--- config.mk ---
export PLATFORM = ihp-sg13g2
export DESIGN_NAME = icache_direct
export DESIGN_NICKNAME = d
export VERILOG_FILES = /design/src/rtl/icache_direct.sv
export SDC_FILE = /design/constraint.sdc
export NUM_CORES = 1
export LEC_CHECK = 0
export BUFFER_PORTS_ARGS = -buffer_cell sg13g2_buf_2
export CAP_MARGIN = 10
export CORE_UTILIZATION = 52
export CTS_CLUSTER_DIAMETER = 60
export DETAILED_ROUTE_END_ITERATION = 12
export PLACE_DENSITY = 0.78
export SYNTH_ARGS = -nofsm -noshare
export SYNTH_HDL_FRONTEND = slang
export SYNTH_SLANG_ARGS = --single-unit
--- constraint.sdc ---
create_clock -name CLK -period 3.2 [get_ports CLK]
set_input_delay 0.32 -clock CLK [delete_from_list [all_inputs] [get_ports CLK]]
set_output_delay 0.32 -clock CLK [all_outputs]
set_load 0.01 [all_outputs]
--- src/rtl/icache_direct.sv ---
// icache_direct: direct-mapped instruction cache with one-word blocks, SETS frames, single outstanding fill.
// Optional 32-bit hit/miss counters are built when ICACHE_STATS_EN is defined.
module icache_direct #(
   parameter int SETS = 16
) (
   input  logic        CLK,
   input  logic        nRST,
   input  logic        imemREN,
   input  logic [31:0] imemaddr,
   output logic        ihit,
   output logic [31:0] imemload,
   input  logic        iflush,
   output logic        iREN,
   output logic [31:0] iaddr,
   input  logic        iwait,
   input  logic [31:0] iload
`ifdef ICACHE_STATS_EN
   ,
   output logic [31:0] hit_count,
   output logic [31:0] miss_count
`endif
);
   localparam int IDX  = $clog2(SETS);
   localparam int TAGW = 30 - IDX;

   typedef enum logic {IDLE = 1'b0, FETCH = 1'b1} state_t;

   state_t          r_state;
   state_t          w_next_state;
   logic [SETS-1:0] r_valid;
   logic [TAGW-1:0] r_tag  [SETS];
   logic [31:0]     r_data [SETS];
   logic [29:0]     r_miss_addr;

   logic [IDX-1:0]  w_idx;
   logic [IDX-1:0]  w_fill_idx;
   logic [TAGW-1:0] w_tag;
   logic [TAGW-1:0] w_fill_tag;
   logic            w_lookup;
   logic            w_hit;
   logic            w_miss;
   logic            w_fill;
   logic            w_unused;

   assign w_idx      = imemaddr[IDX+1:2];
   assign w_tag      = imemaddr[31:IDX+2];
   assign w_fill_idx = r_miss_addr[IDX-1:0];
   assign w_fill_tag = r_miss_addr[29:IDX];
   assign w_lookup   = r_valid[w_idx] && (r_tag[w_idx] == w_tag);
   assign w_unused   = ^imemaddr[1:0];

   // State register; the fill buffer address is only captured on a miss.
   always_ff @(posedge CLK or negedge nRST) begin
      if (!nRST) begin
         r_state     <= IDLE;
         r_miss_addr <= 30'd0;
      end else begin
         r_state <= w_next_state;
         if (w_miss) begin
            r_miss_addr <= imemaddr[31:2];
         end
      end
   end

   // Next-state and request outputs; flush in IDLE suppresses both hit and miss.
   always_comb begin
      w_next_state = r_state;
      w_hit        = 1'b0;
      w_miss       = 1'b0;
      w_fill       = 1'b0;
      iREN         = 1'b0;
      iaddr        = 32'd0;
      case (r_state)
         IDLE: begin
            if (iflush) begin
               w_next_state = IDLE;
            end else if (imemREN && !w_lookup) begin
               w_miss       = 1'b1;
               w_next_state = FETCH;
            end else begin
               w_hit = imemREN && w_lookup;
            end
         end
         FETCH: begin
            iREN  = 1'b1;
            iaddr = {r_miss_addr, 2'b00};
            if (!iwait) begin
               w_fill       = 1'b1;
               w_next_state = IDLE;
            end else begin
               w_next_state = FETCH;
            end
         end
         default: begin
            w_next_state = IDLE;
         end
      endcase
   end

   assign ihit     = w_hit;
   assign imemload = w_hit ? r_data[w_idx] : 32'd0;

   // Valid bits: a fill landing with a flush survives, since it is the newer data.
   always_ff @(posedge CLK or negedge nRST) begin
      if (!nRST) begin
         r_valid <= '0;
      end else begin
         if (iflush) begin
            r_valid <= '0;
         end
         if (w_fill) begin
            r_valid[w_fill_idx] <= 1'b1;
         end
      end
   end

   // Tag and data arrays carry no reset; the valid bits qualify them.
   always_ff @(posedge CLK) begin
      if (w_fill) begin
         r_tag[w_fill_idx]  <= w_fill_tag;
         r_data[w_fill_idx] <= iload;
      end
   end

`ifdef ICACHE_STATS_EN
   // Event counters wrap naturally and ignore flush.
   always_ff @(posedge CLK or negedge nRST) begin
      if (!nRST) begin
         hit_count  <= 32'd0;
         miss_count <= 32'd0;
      end else begin
         if (w_hit) begin
            hit_count <= hit_count + 32'd1;
         end
         if (w_miss) begin
            miss_count <= miss_count + 32'd1;
         end
      end
   end
`endif

endmodule
---- After elaboration in Yosys (flattened, before gate mapping) ----
Memory sizes are Yosys's and may differ from the RTL's.
Index checks and enable logic that the tools add are counted.
word-level totals
  logic and storage cells ................. 37
  bits in writable memories ............... 928
  input bits .............................. 69
  register bits after elaboration ......... 47
  output and inout bits ................... 66
  memories kept ........................... 2
operators by class
  equality and inequality tests ........... 1
  reduce and logical (&&, ||, !) cells .... 5
  bitwise operators ....................... 2
  mux-type cells .......................... 21
  $lt $le $gt $ge ......................... 3
memories
  memory  words  bits a word  rd ports  clocked after Yosys merged registers in  write ports  RTL line  source
  r_data  16     32           1         0                                        1            32        logic [31:0] r_data [SETS];
  r_tag   16     26           1         0                                        1            31        logic [TAGW-1:0] r_tag [SETS];
operators with widths
  operator              number
  $mux W32              2
  $mux W16              2
  $eq A26 B26 Y1        1
  $or A16 B16 Y16       1
  $mux W1               14
  $lt A4 B5 Y1 const B  2
  $bmux W1 S4           1
  $demux W1 S4          1
  $ge A4 B1 Y1 const B  1
  $logic_and A1 B1 Y1   4
  $pmux W1 S2           1
  $logic_not A1 Y1      1
  $not A1 Y1            1

---- Depth between registers and ports, before layout ----
Gate-level depths: netlist of run 1.
  depth in word-level cells ............... 9
  gate-level depth with buffers ........... 14
  gate-level depth less buffers ........... 8

---- Worst setup path before layout of run 1 ----
OpenSTA, ideal clock, no wires.
  path kind ............................... input to output
  from .................................... in imemaddr[2]
  to ...................................... out imemload[10]
  setup slack ............................. 1.155 ns
  stages on the path ...................... 12
  arrival time ............................ 1.725 ns
  required time ........................... 2.880 ns
  path buffers ............................ 5
  cell sequence ........................... buf_16 > buf_16 > buf_16 > mux4_1 > mux4_1 > xnor2_1 > nand4_1 > nor4_2 > nand4_1 > buf_4 > buf_16 > nor2b_2
between the ends
  longest elaborated chain between the ends .. 9
  elaborated cells on any way between the ends .. 13
  classes of those cells .................. eq/ne: 1; mux: 6; reduce/logical: 4; memory: 2
ends and longest elaborated chain
  what                                            RTL line  source
  start: declaration                              9         input logic [31:0] imemaddr,
  $mem_v2 Z16 W26 or $bmux W1 S4 (tied branches)  -
  $eq A26 B26 Y1 or $mux W1 (tied branches)       49        assign w_lookup = r_valid[w_idx] && (r_tag[w_idx] == w_tag);
  $logic_and A1 B1 Y1                             49
  $logic_not A1 Y1                                77        end else if (imemREN && !w_lookup) begin
  $logic_and A1 B1 Y1                             77
  $mux W1                                         77
  $mux W1                                         75        if (iflush) begin
  $mux W1                                         73        case (r_state)
  $mux W32 *                                      101       assign imemload = w_hit ? r_data[w_idx] : 32'd0;
  end: declaration                                11        output logic [31:0] imemload,
Every way passes the cells marked *; elsewhere a longest branch is shown, timed or not. The select of a mux whose other input is x is not followed.

---- Final worst setup path of run 1 ----
  from .................................... in imemaddr[4]
  to ...................................... out imemload[12]
The elaborated chain is that of the path after synthesis.

==> results.rst, run 1 <==
.. list-table::
   :header-rows: 1

   * - Metric
     - Value
   * - RSZ-0062 raised after global routing
     - false
   * - Buffer depth of the longest clock path
     - 4
   * - Total of warnings raised by yosys
     - 1
   * - CTS root buf
     - buf_16
   * - Primary flip-flop cell chosen by synthesis mapping
     - dfrbpq_1
   * - Post-synthesis instance total
     - about 2.8k
   * - Detailed-route via count
     - 25.23k
   * - Leakage power of the design
     - 4384 nW
   * - Residual antenna-violating net count after detailed routing
     - 0
   * - Endpoint class of the critical path
     - output port
   * - Peak supply drop
     - a little over 10 mV
   * - Total routing usage reported by global routing
     - 10.15%
   * - Starting DRC count in detailed routing
     - 1173
   * - Min-Delay Path Depth
     - 2
   * - Area taken by flip-flops and latches
     - 47760 um^2
   * - Detailed Route WL
     - 148600 um
   * - Die X
     - 432.5 um
   * - Routability congestion estimate
     - roughly 0.48
   * - Data arrival time of the critical path
     - ~2700 ps
   * - Period utilization
     - 94.70%
   * - Worst reg2reg path endpoint
     - r_data[0][6]
   * - Layout Area Growth over Synthesis
     - 19.78%
   * - GRT overflow
     - 0
   * - TritonRoute pass-1 iters
     - 4
   * - TritonCTS buffer count
     - 177
   * - Placement row count
     - 104
   * - TritonCTS clock tree
     - built
   * - Worst setup path endpoint
     - imemload[12]
   * - Number of cell instances on the worst register-to-register path
     - 7
   * - Hold Vio Cnt, Final
     - 0
   * - Clock Skews
     - between 8 and 9 ps
   * - Worst hold path type
     - input port to flop
   * - Post-synthesis sequential area ratio
     - between 50% and 60%
   * - Startpoint type of the worst setup path
     - input port
   * - Maximum operating frequency
     - around 330 MHz
   * - Failing checks
     - max-fanout violations
   * - P per Cell Area
     - 433.8 nW/um^2
   * - Total of flip-flops plus latches after synthesis
     - 975
   * - Routed wire per std cell
     - 35.73 um
   * - R2R Setup Slk
     - ~850 ps
   * - Tap cell count
     - 0
   * - Wire length of the first global-routing pass
     - 221200 um
   * - Starting Density
     - a little over half
   * - Post-DP HPWL
     - 108600 um
   * - Final number of setup-violating endpoints
     - 0
   * - Max cap viols
     - 0
   * - Startpoint of the most critical setup path
     - imemaddr[4]
   * - Max-slew headroom
     - 66.87%
   * - Antenna diode count
     - 0
   * - Clock latency reported for the late side of the worst-skew pair
     - 410 ps
   * - Setup CP Type
     - input port to output port
   * - Placed cells
     - just under 4k
   * - Distinct cell type count of the synthesized netlist
     - 34
   * - Max-fanout violation count
     - 1
   * - Area enclosed by the die boundary
     - between 150000 and 200000 um^2
   * - Number of primary I/O pins
     - 135
   * - Worst endpoint required time
     - ~2900 ps
   * - Die Y
     - 432.5 um
   * - Count of fill cells added during filler insertion
     - 6819
   * - Via count of the first global-routing pass
     - 27.88k
   * - Clock-pin slew on the worst setup and hold paths
     - around 20 ps
   * - Final net count
     - around 4.2k
   * - Result of the run
     - finished with violations
   * - Final-layout setup total negative slack
     - 0 ps
   * - Reg2reg start
     - r_state
   * - DR DRC count
     - 0
   * - # port buffers
     - 130
   * - Min cycle time layout
     - 3030 ps
   * - Fraction of final layout cells with drive strength greater than 1
     - 10.31%
   * - Number of standard cells in the final layout excluding fillers
     - between 4k and 5k
   * - Cell Area, Synth
     - 82170 um^2
   * - TritonCTS Sinks
     - 975
   * - Most used cells in the layout excluding fill and tap cells
     - mux2_1, dfrbpq_1, tiehi
   * - Multi-input logic area
     - around 30000 um^2
   * - Slew at the pin closest to its max-slew limit
     - 830.7 ps
   * - Antenna violations before repair
     - 0
   * - Count of H-tree levels built during CTS
     - 5
   * - Routed via count divided by cell count
     - between 6 and 7
   * - Final count of pins violating max slew
     - 0
   * - Commonest non-fill, non-tap cell in the layout
     - mux2_1
   * - Synthesized area per cell
     - 29.49 um^2
   * - Core ar.
     - between 150000 and 200000 um^2
   * - Number of post-CTS setup repair buffers
     - 0
   * - Maximum number of pins on one net before global-route repair
     - 17
   * - CP max FO
     - 8
worst min-delay path by stage:
stage | slack (ps) | from | endpoint
finish | 110 | iload[12] | r_data[1][12]
global route | 20 | iload[12] | r_data[1][12]
CTS | 20 | iload[12] | r_data[1][12]
detailed placement | 280 | r_valid[0] | r_valid[0]
global placement | 280 | r_valid[0] | r_valid[0]
floorplan | 270 | r_valid[0] | r_valid[0]
final cells by class:
type	count	area share (%)
timing repair buffer	564	4.707
tie	930	6.858
multi-input combinational	1470	31.36
sequential	975	48.53
clock inverter	21	0.1291
inverter	15	0.08296
clock buffer	184	8.326
report_power, final:
part	internal (mW)	total, mW	switching, mW
clock	8.23	12.1	3.89
sequential	23.1	24.8	1.70
combinational	3.94	5.76	1.83
total	35.3	42.7	7.41
state kept, by name, indices dropped and copies added, names as in the netlist:
signal	flops
r_data	512
r_miss_addr	30
r_state	1
r_tag	416
r_valid	16
stage by stage:
stage	setup WS [ps]	hold slack (ps)	utilization [%]	cell area, um^2	total power [mW]
floorplan	1155	268.8	-	88900	29.06
global placement	134.4	282.2	57.73	90090	30.32
detailed placement	153.5	284.1	57.73	90090	30.60
CTS	145.2	20.76	63.06	98410	42.70
global route	6.862	22.17	63.07	98410	43.95
finish	169.7	112.9	63.07	98410	42.69
cells by family after synthesis:
family	count (synthesis)	synth area share, %
flops	975	58.13
buf+inv	339	4.291
mux	1289	35.10
xor+xnor	35	0.6183
simple gates	120	1.504
other cells	2	0.01767
compound gates	26	0.3422
metal layers:
metal   up-vias  routed length, um  GRT usage [%]
Metal5        -                  0              0
Metal4        0               1682        0.02886
Metal3      240              67270          16.76
Metal2    11880              79660          24.50
Metal1    13110                  -              -
critical path, cell delays in order:
cell	delay, ps
buf_2	140
buf_2	220
buf_2	240
buf_1	270
buf_1	390
buf_1	400
mux4_1	340
mux4_1	200
nor2b_2	90
buf_2	80
synth_stat cells (2+ instances only):
cell	number	area [um^2]
nor4_2	3	65.32
buf_2	59	535.2
o21ai_1	9	81.65
nor2b_2	29	368.3
nand3_1	6	54.43
buf_8	20	471.7
or2_1	2	18.14
a22oi_1	2	21.70
inv_1	15	81.65
buf_16	15	680.4
buf_1	218	1582
xor2_1	13	188.7
xnor2_1	22	319.3
nor2b_1	11	99.79
and2_1	36	326.6
mux4_1	273	10400
a21o_1	10	127.0
nand2b_1	7	63.50
dfrbpq_1	975	47760
buf_4	12	174.2
nand4_1	2	21.77
nor2_1	4	29.03
nor3_1	2	18.14
nand2_1	11	79.83
mux2_1	1016	18430
a21oi_1	4	36.29
nor4_1	3	32.66
what timing repair did:
action,CTS,global route
hold buffers,0,0
endpoints found under the setup margin,0,12
resized for setup,0,1
Power figures use the tool's default switching activity.
==> run 2: changes to the inputs <==
--- a/config.mk
+++ b/config.mk
@@ -10,7 +10,8 @@
 export CORE_UTILIZATION = 52
 export CTS_CLUSTER_DIAMETER = 60
 export DETAILED_ROUTE_END_ITERATION = 12
-export PLACE_DENSITY = 0.78
+export GPL_ROUTABILITY_DRIVEN = 0
+export PLACE_DENSITY = 0.81
 export SYNTH_ARGS = -nofsm -noshare
 export SYNTH_HDL_FRONTEND = slang
 export SYNTH_SLANG_ARGS = --single-unit
==> constraint.sdc (replaced) <==
create_clock -name CLK -period 2.7 [get_ports CLK]
set_input_delay 0.27 -clock CLK [delete_from_list [all_inputs] [get_ports CLK]]
set_output_delay 0.27 -clock CLK [all_outputs]
set_load 0.01 [all_outputs]
==> results.rst, run 2 (same netlist as run 1, synthesis figures left out) <==
.. list-table::
   :header-rows: 1

   * - Metric
     - Value
   * - Endpoint class of the critical path
     - output port (unchanged)
   * - Placement row count
     - 104 (unchanged)
   * - Antenna diode count
     - 0 (unchanged)
   * - Register with the most flip-flops
     - r_data (unchanged)
   * - Buffer depth of the longest clock path
     - 4 (unchanged)
   * - Slew at the pin closest to its max-slew limit
     - 632.4 ps (was 830.7 ps)
   * - # port buffers
     - 130 (unchanged)
   * - Count of H-tree levels built during CTS
     - 5 (unchanged)
   * - Commonest non-fill, non-tap cell in the layout
     - mux2_1 (unchanged)
   * - Residual antenna-violating net count after detailed routing
     - 0 (unchanged)
   * - TritonCTS clock tree
     - built (unchanged)
   * - Die X
     - 432.5 um (unchanged)
   * - Core ar.
     - 156100 um^2 (unchanged)
   * - Period utilization
     - 95.89%
   * - TritonRoute pass-1 iters
     - 4 (unchanged)
   * - Number of primary I/O pins
     - 135 (unchanged)
   * - Min cycle time layout
     - 2589 ps
   * - Placed cells
     - 3949 (was 3954)
   * - Final net count
     - 4211 (was 4202)
   * - CP max FO
     - 8 (unchanged)
   * - Data arrival time of the critical path
     - 2320 ps (was 2710 ps)
   * - Detailed Route WL
     - 150800 um (was 148600 um)
   * - Post-DP HPWL
     - 108000 um (was 108600 um)
   * - Clock latency reported for the late side of the worst-skew pair
     - 410 ps (about the same)
   * - Tap cell count
     - 0 (unchanged)
   * - Max-fanout violation count
     - 1 (unchanged)
   * - Clock Skews
     - 13.40 ps (was 8.555 ps)
   * - Detailed-route via count
     - 25.25k (was 25.23k)
   * - Failing checks
     - max-fanout violations (unchanged)
   * - Wire length of the first global-routing pass
     - 223500 um (was 221200 um)
   * - Number of standard cells in the final layout excluding fillers
     - 4165 (was 4159)
   * - TritonCTS buffer count
     - 178 (was 177)
   * - Leakage power of the design
     - 4379 nW (was 4384 nW)
   * - Final number of setup-violating endpoints
     - 0 (unchanged)
   * - Final-layout setup total negative slack
     - 0 ps (unchanged)
   * - Peak supply drop
     - 8.553 mV (was 10.07 mV)
   * - RSZ-0062 raised after global routing
     - true (was false)
   * - Die Y
     - 432.5 um (unchanged)
   * - P per Cell Area
     - 513.1 nW/um^2 (was 433.8 nW/um^2)
   * - Slack of the critical path
     - 111.0 ps (was 169.7 ps)
   * - Count of fill cells added during filler insertion
     - 6650 (was 6819)
   * - Antenna violations before repair
     - 0 (unchanged)
   * - CTS root buf
     - buf_16 (unchanged)
   * - Fraction of final layout cells with drive strength greater than 1
     - 11.40% (was 10.31%)
   * - Maximum number of pins on one net before global-route repair
     - 17 (unchanged)
   * - Starting Density
     - 52.65% (unchanged)
   * - Worst hold path type
     - input port to flop (unchanged)
   * - Routed wire per std cell
     - 36.20 um (was 35.73 um)
   * - Area enclosed by the die boundary
     - 187100 um^2 (unchanged)
   * - Tightest hold margin
     - 83.86 ps (was 112.9 ps)
   * - Largest regs
     - r_data (512), r_tag (416), r_miss_addr (30) (unchanged)
   * - Most used cells in the layout excluding fill and tap cells
     - mux2_1, dfrbpq_1, tiehi (unchanged)
   * - Startpoint type of the worst setup path
     - input port (unchanged)
   * - Clock-pin slew on the worst setup and hold paths
     - 20 ps (about the same)
   * - Starting DRC count in detailed routing
     - 1141 (was 1173)
   * - Hold Vio Cnt, Final
     - 0 (unchanged)
   * - Max cap viols
     - 0 (unchanged)
   * - DR DRC count
     - 0 (unchanged)
   * - Design Power
     - 50.94 mW (was 42.69 mW)
   * - Via count of the first global-routing pass
     - 27.86k (was 27.88k)
   * - TritonCTS Sinks
     - 975 (unchanged)
   * - Final count of pins violating max slew
     - 0 (unchanged)
   * - Max-slew headroom
     - 74.78% (was 66.87%)
   * - Setup CP Type
     - input port to output port (unchanged)
   * - Worst endpoint required time
     - 2430 ps (was 2880 ps)
   * - Routed via count divided by cell count
     - 6.063 (was 6.067)
   * - Total routing usage reported by global routing
     - 10.27% (was 10.15%)
   * - Worst-case setup slack after placement
     - -65.53 ps (was 153.5 ps)
   * - Layout Area Growth over Synthesis
     - 20.84% (was 19.78%)
   * - Maximum operating frequency
     - 386.2 MHz
   * - GRT overflow
     - 0 (unchanged)
   * - Number of flip-flops under the largest register name
     - 512 (unchanged)
   * - Result of the run
     - finished with violations (unchanged)
-- run 2: cell types whose count changed in the layout (fill, tap and decap cells not counted), moves of 5 or more --
cell and change:
dlygate4sd3_1 +9, buf_8 +18, inv_1 -5, buf_1 -40, buf_16 +9, buf_4 +11
-- run 2: final cells by class --
cell class | instances | area [um^2] | share of cell area [%]
tie cells | 930 | 6750 | 6.798
multi-input cells | 1470 | 30870 | 31.09
inverters | 15 | 81.65 | 0.08224
repair buffers | 572 | 5338 | 5.376
clock inverters | 16 | 103.4 | 0.1042
clock buffers | 187 | 8373 | 8.434
flip-flops and latches | 975 | 47770 | 48.11
-- run 2: final timing paths --
path,start,end,slack (ps),cells after the start
min,iload[30],r_data[3][30],80,2
max reg2reg,r_state,r_data[9][6],410,7
max,imemaddr[3],imemload[18],110,11
min in group asynchronous,nRST,r_miss_addr[22],110,1
max in group asynchronous,nRST,r_miss_addr[2],1780,4
min reg2reg,r_valid[4],r_valid[4],290,2
-- run 2: report_power, final --
| group | switching [mW] | internal [mW] | total, mW |
|---|---|---|---|
| clock network | 4.65 | 9.96 | 14.6 |
| registers | 2.06 | 27.4 | 29.4 |
| logic | 2.17 | 4.70 | 6.88 |
| total | 8.88 | 42.1 | 50.9 |
-- run 2: per-layer routing --
metal / wire (um) / global-route usage [%] / vias up
Metal2: 80750 / 24.78 / 11850
Metal4: 1890 / 0.02442 / 0
Metal5: 0 / 0 / -
Metal3: 68150 / 16.95 / 276
Metal1: - / - / 13120
-- run 2: repair_timing --
action,4_1_cts,5_1_grt
hold endpoints to repair,5,5
hold buffers,5,4
endpoints found under the setup margin,26,33
setup buffers,0,4
resized for setup,1,12
pin swaps,0,7
-- run 2: per-stage QoR --
stage               util [%]  area (um^2)
floorplan                  -        88900
global placement       58.02        90550
detailed placement     58.02        90550
CTS                    63.51        99110
global route           63.62        99290
finish                 63.62        99290
-- run 2: worst max-delay path, cell delays in order --
cell     delay [ps]
buf_2           160
buf_2           190
buf_1           170
buf_1           220
buf_2           190
buf_1           240
buf_1           270
mux4_1          200
mux4_1          220
nor2b_2         100
buf_2            80
==> run 3: changes to the inputs <==
--- a/config.mk
+++ b/config.mk
@@ -12,6 +12,7 @@
 export DETAILED_ROUTE_END_ITERATION = 12
 export GPL_ROUTABILITY_DRIVEN = 0
 export PLACE_DENSITY = 0.81
+export SETUP_SLACK_MARGIN = 0.5
 export SYNTH_ARGS = -nofsm -noshare
 export SYNTH_HDL_FRONTEND = slang
 export SYNTH_SLANG_ARGS = --single-unit
==> results.rst, run 3 (same netlist as run 1, synthesis figures left out) <==
.. list-table::
   :header-rows: 1

   * - Metric
     - Value
   * - Result of the run
     - finished with violations (unchanged)
   * - Failing checks
     - max-fanout violations (unchanged)
   * - Die X
     - 432.5 um (unchanged)
   * - Data arrival time of the critical path
     - 2270 ps (was 2320 ps)
   * - Detailed-route via count
     - 25.29k (was 25.25k)
   * - Maximum operating frequency
     - 393.4 MHz (was 386.2 MHz)
   * - Routed wire per std cell
     - 36.20 um (about the same)
   * - Detailed Route WL
     - 150900 um (was 150800 um)
   * - Register with the most flip-flops
     - r_data (unchanged)
   * - Count of H-tree levels built during CTS
     - 5 (unchanged)
   * - Number of primary I/O pins
     - 135 (unchanged)
   * - Via count of the first global-routing pass
     - 27.88k (was 27.86k)
   * - Period utilization
     - 94.15% (was 95.89%)
   * - Final count of pins violating max slew
     - 0 (unchanged)
   * - Total routing usage reported by global routing
     - 10.27% (about the same)
   * - RSZ-0062 raised after global routing
     - true (unchanged)
   * - Hold Vio Cnt, Final
     - 0 (unchanged)
   * - Most used cells in the layout excluding fill and tap cells
     - mux2_1, dfrbpq_1, tiehi (unchanged)
   * - TritonRoute pass-1 iters
     - 4 (unchanged)
   * - Antenna violations before repair
     - 0 (unchanged)
   * - Slew at the pin closest to its max-slew limit
     - 512.5 ps (was 632.4 ps)
   * - Residual antenna-violating net count after detailed routing
     - 0 (unchanged)
   * - Fraction of final layout cells with drive strength greater than 1
     - 11.98% (was 11.40%)
   * - TritonCTS clock tree
     - built (unchanged)
   * - TritonCTS buffer count
     - 178 (unchanged)
   * - CTS root buf
     - buf_16 (unchanged)
   * - Final net count
     - 4213 (was 4211)
   * - Max cap viols
     - 0 (unchanged)
   * - CP max FO
     - 8 (unchanged)
   * - Commonest non-fill, non-tap cell in the layout
     - mux2_1 (unchanged)
   * - Max-fanout violation count
     - 1 (unchanged)
   * - Buffer depth of the longest clock path
     - 4 (unchanged)
   * - Min cycle time layout
     - 2542 ps (was 2589 ps)
   * - Maximum number of pins on one net before global-route repair
     - 17 (unchanged)
   * - Post-DP HPWL
     - 108000 um (unchanged)
   * - Placement row count
     - 104 (unchanged)
   * - # port buffers
     - 130 (unchanged)
   * - Wire length of the first global-routing pass
     - 223700 um (was 223500 um)
   * - TritonCTS Sinks
     - 975 (unchanged)
   * - Worst hold path type
     - input port to flop (unchanged)
   * - P per Cell Area
     - 512.2 nW/um^2 (was 513.1 nW/um^2)
   * - Clock-pin slew on the worst setup and hold paths
     - 20 ps (about the same)
   * - Core ar.
     - 156100 um^2 (unchanged)
   * - Worst endpoint required time
     - 2430 ps (about the same)
   * - Number of flip-flops under the largest register name
     - 512 (unchanged)
   * - Max-slew headroom
     - 79.56% (was 74.78%)
   * - GRT overflow
     - 0 (unchanged)
   * - Routed via count divided by cell count
     - 6.069 (was 6.063)
   * - Tightest hold margin
     - 85.17 ps (was 83.86 ps)
   * - Die Y
     - 432.5 um (unchanged)
   * - Area enclosed by the die boundary
     - 187100 um^2 (unchanged)
   * - Layout Area Growth over Synthesis
     - 21.09% (was 20.84%)
   * - Design Power
     - 50.96 mW (was 50.94 mW)
   * - Starting DRC count in detailed routing
     - 1113 (was 1141)
   * - Starting Density
     - 52.65% (unchanged)
   * - Setup CP Type
     - input port to output port (unchanged)
   * - Largest regs
     - r_data (512), r_tag (416), r_miss_addr (30) (unchanged)
   * - Clock Skews
     - 13.76 ps (was 13.40 ps)
   * - Peak supply drop
     - 8.518 mV (was 8.553 mV)
   * - Antenna diode count
     - 0 (unchanged)
   * - Startpoint type of the worst setup path
     - input port (unchanged)
   * - Leakage power of the design
     - 4373 nW (was 4379 nW)
   * - Clock latency reported for the late side of the worst-skew pair
     - 410 ps (about the same)
   * - Tap cell count
     - 0 (unchanged)
   * - Endpoint class of the critical path
     - output port (unchanged)
   * - DR DRC count
     - 0 (unchanged)
   * - Final number of setup-violating endpoints
     - 0 (unchanged)
-- run 3: cell types whose count changed in the layout (fill, tap and decap cells not counted), sizes merged --
cell / change
buf: +2
-- run 3: worst max-delay path, stage by stage --
cell	delay (ps)
buf_4	130
buf_8	130
buf_4	150
mux4_1	240
mux2_1	130
xor2_1	130
nor3_2	130
a22oi_1	190
nor4_1	150
nand4_1	150
buf_4	130
buf_16	100
buf_16	90
nor2b_2	50
buf_2	90
-- run 3: per-stage QoR --
stage          instances  cell area [um^2]  utilization (%)  TNS [ps]  worst slack [ps]
4_1_cts             4160             99270            63.61         0             104.9
2_1_floorplan       3714             88900                -         0             755.2
3_3_place_gp        3949             90550            58.02    -367.0            -34.62
5_1_grt             4167             99490            63.75    -182.3            -29.97
3_5_place_dp        3949             90550            58.02     -1186            -65.53
6_report            4167             99490            63.75         0             158.1
-- run 3: timing repair --
| action | CTS | global route |
|---|---|---|
| setup buffers | 3 | 3 |
| setup endpoints to repair | 111 | 245 |
| gates resized for setup | 23 | 25 |
| pin swaps | 8 | 8 |
| endpoints found under the hold margin | 5 | 5 |
| hold buffers | 5 | 4 |
-- run 3: layout make-up --
class                      count  area, um^2
fill                        6628       56560
timing repair buffer         574        5476
inverter                      15       81.65
sequential                   975       47770
tie                          930        6750
clock inverter                16       103.4
clock buffer                 187        8373
multi-input combinational   1470       30930
-- run 3: worst paths after layout --
check	start	to	slack [ps]	cells after the start
max	imemaddr[2]	imemload[14]	160	15
min	iload[30]	r_data[3][30]	90	2
max reg2reg	r_state	r_tag[11][10]	600	8
min reg2reg	r_valid[6]	r_valid[6]	290	2
max in group asynchronous	nRST	r_miss_addr[2]	1800	4
min in group asynchronous	nRST	r_miss_addr[22]	100	1
-- run 3: power by group --
group	total, mW	internal (mW)	switching (mW)
sequential	29.4	27.4	2.05
clock	14.6	9.96	4.66
combinational	6.89	4.71	2.18
-- run 3: layer usage --
metal   GRT usage, %  up-vias  wire length (um)
Metal1             -    13140                 -
Metal2         24.79    11880             80900
Metal3         16.96      267             68210
Metal4       0.02442        2              1742
Metal5             0        -                 3
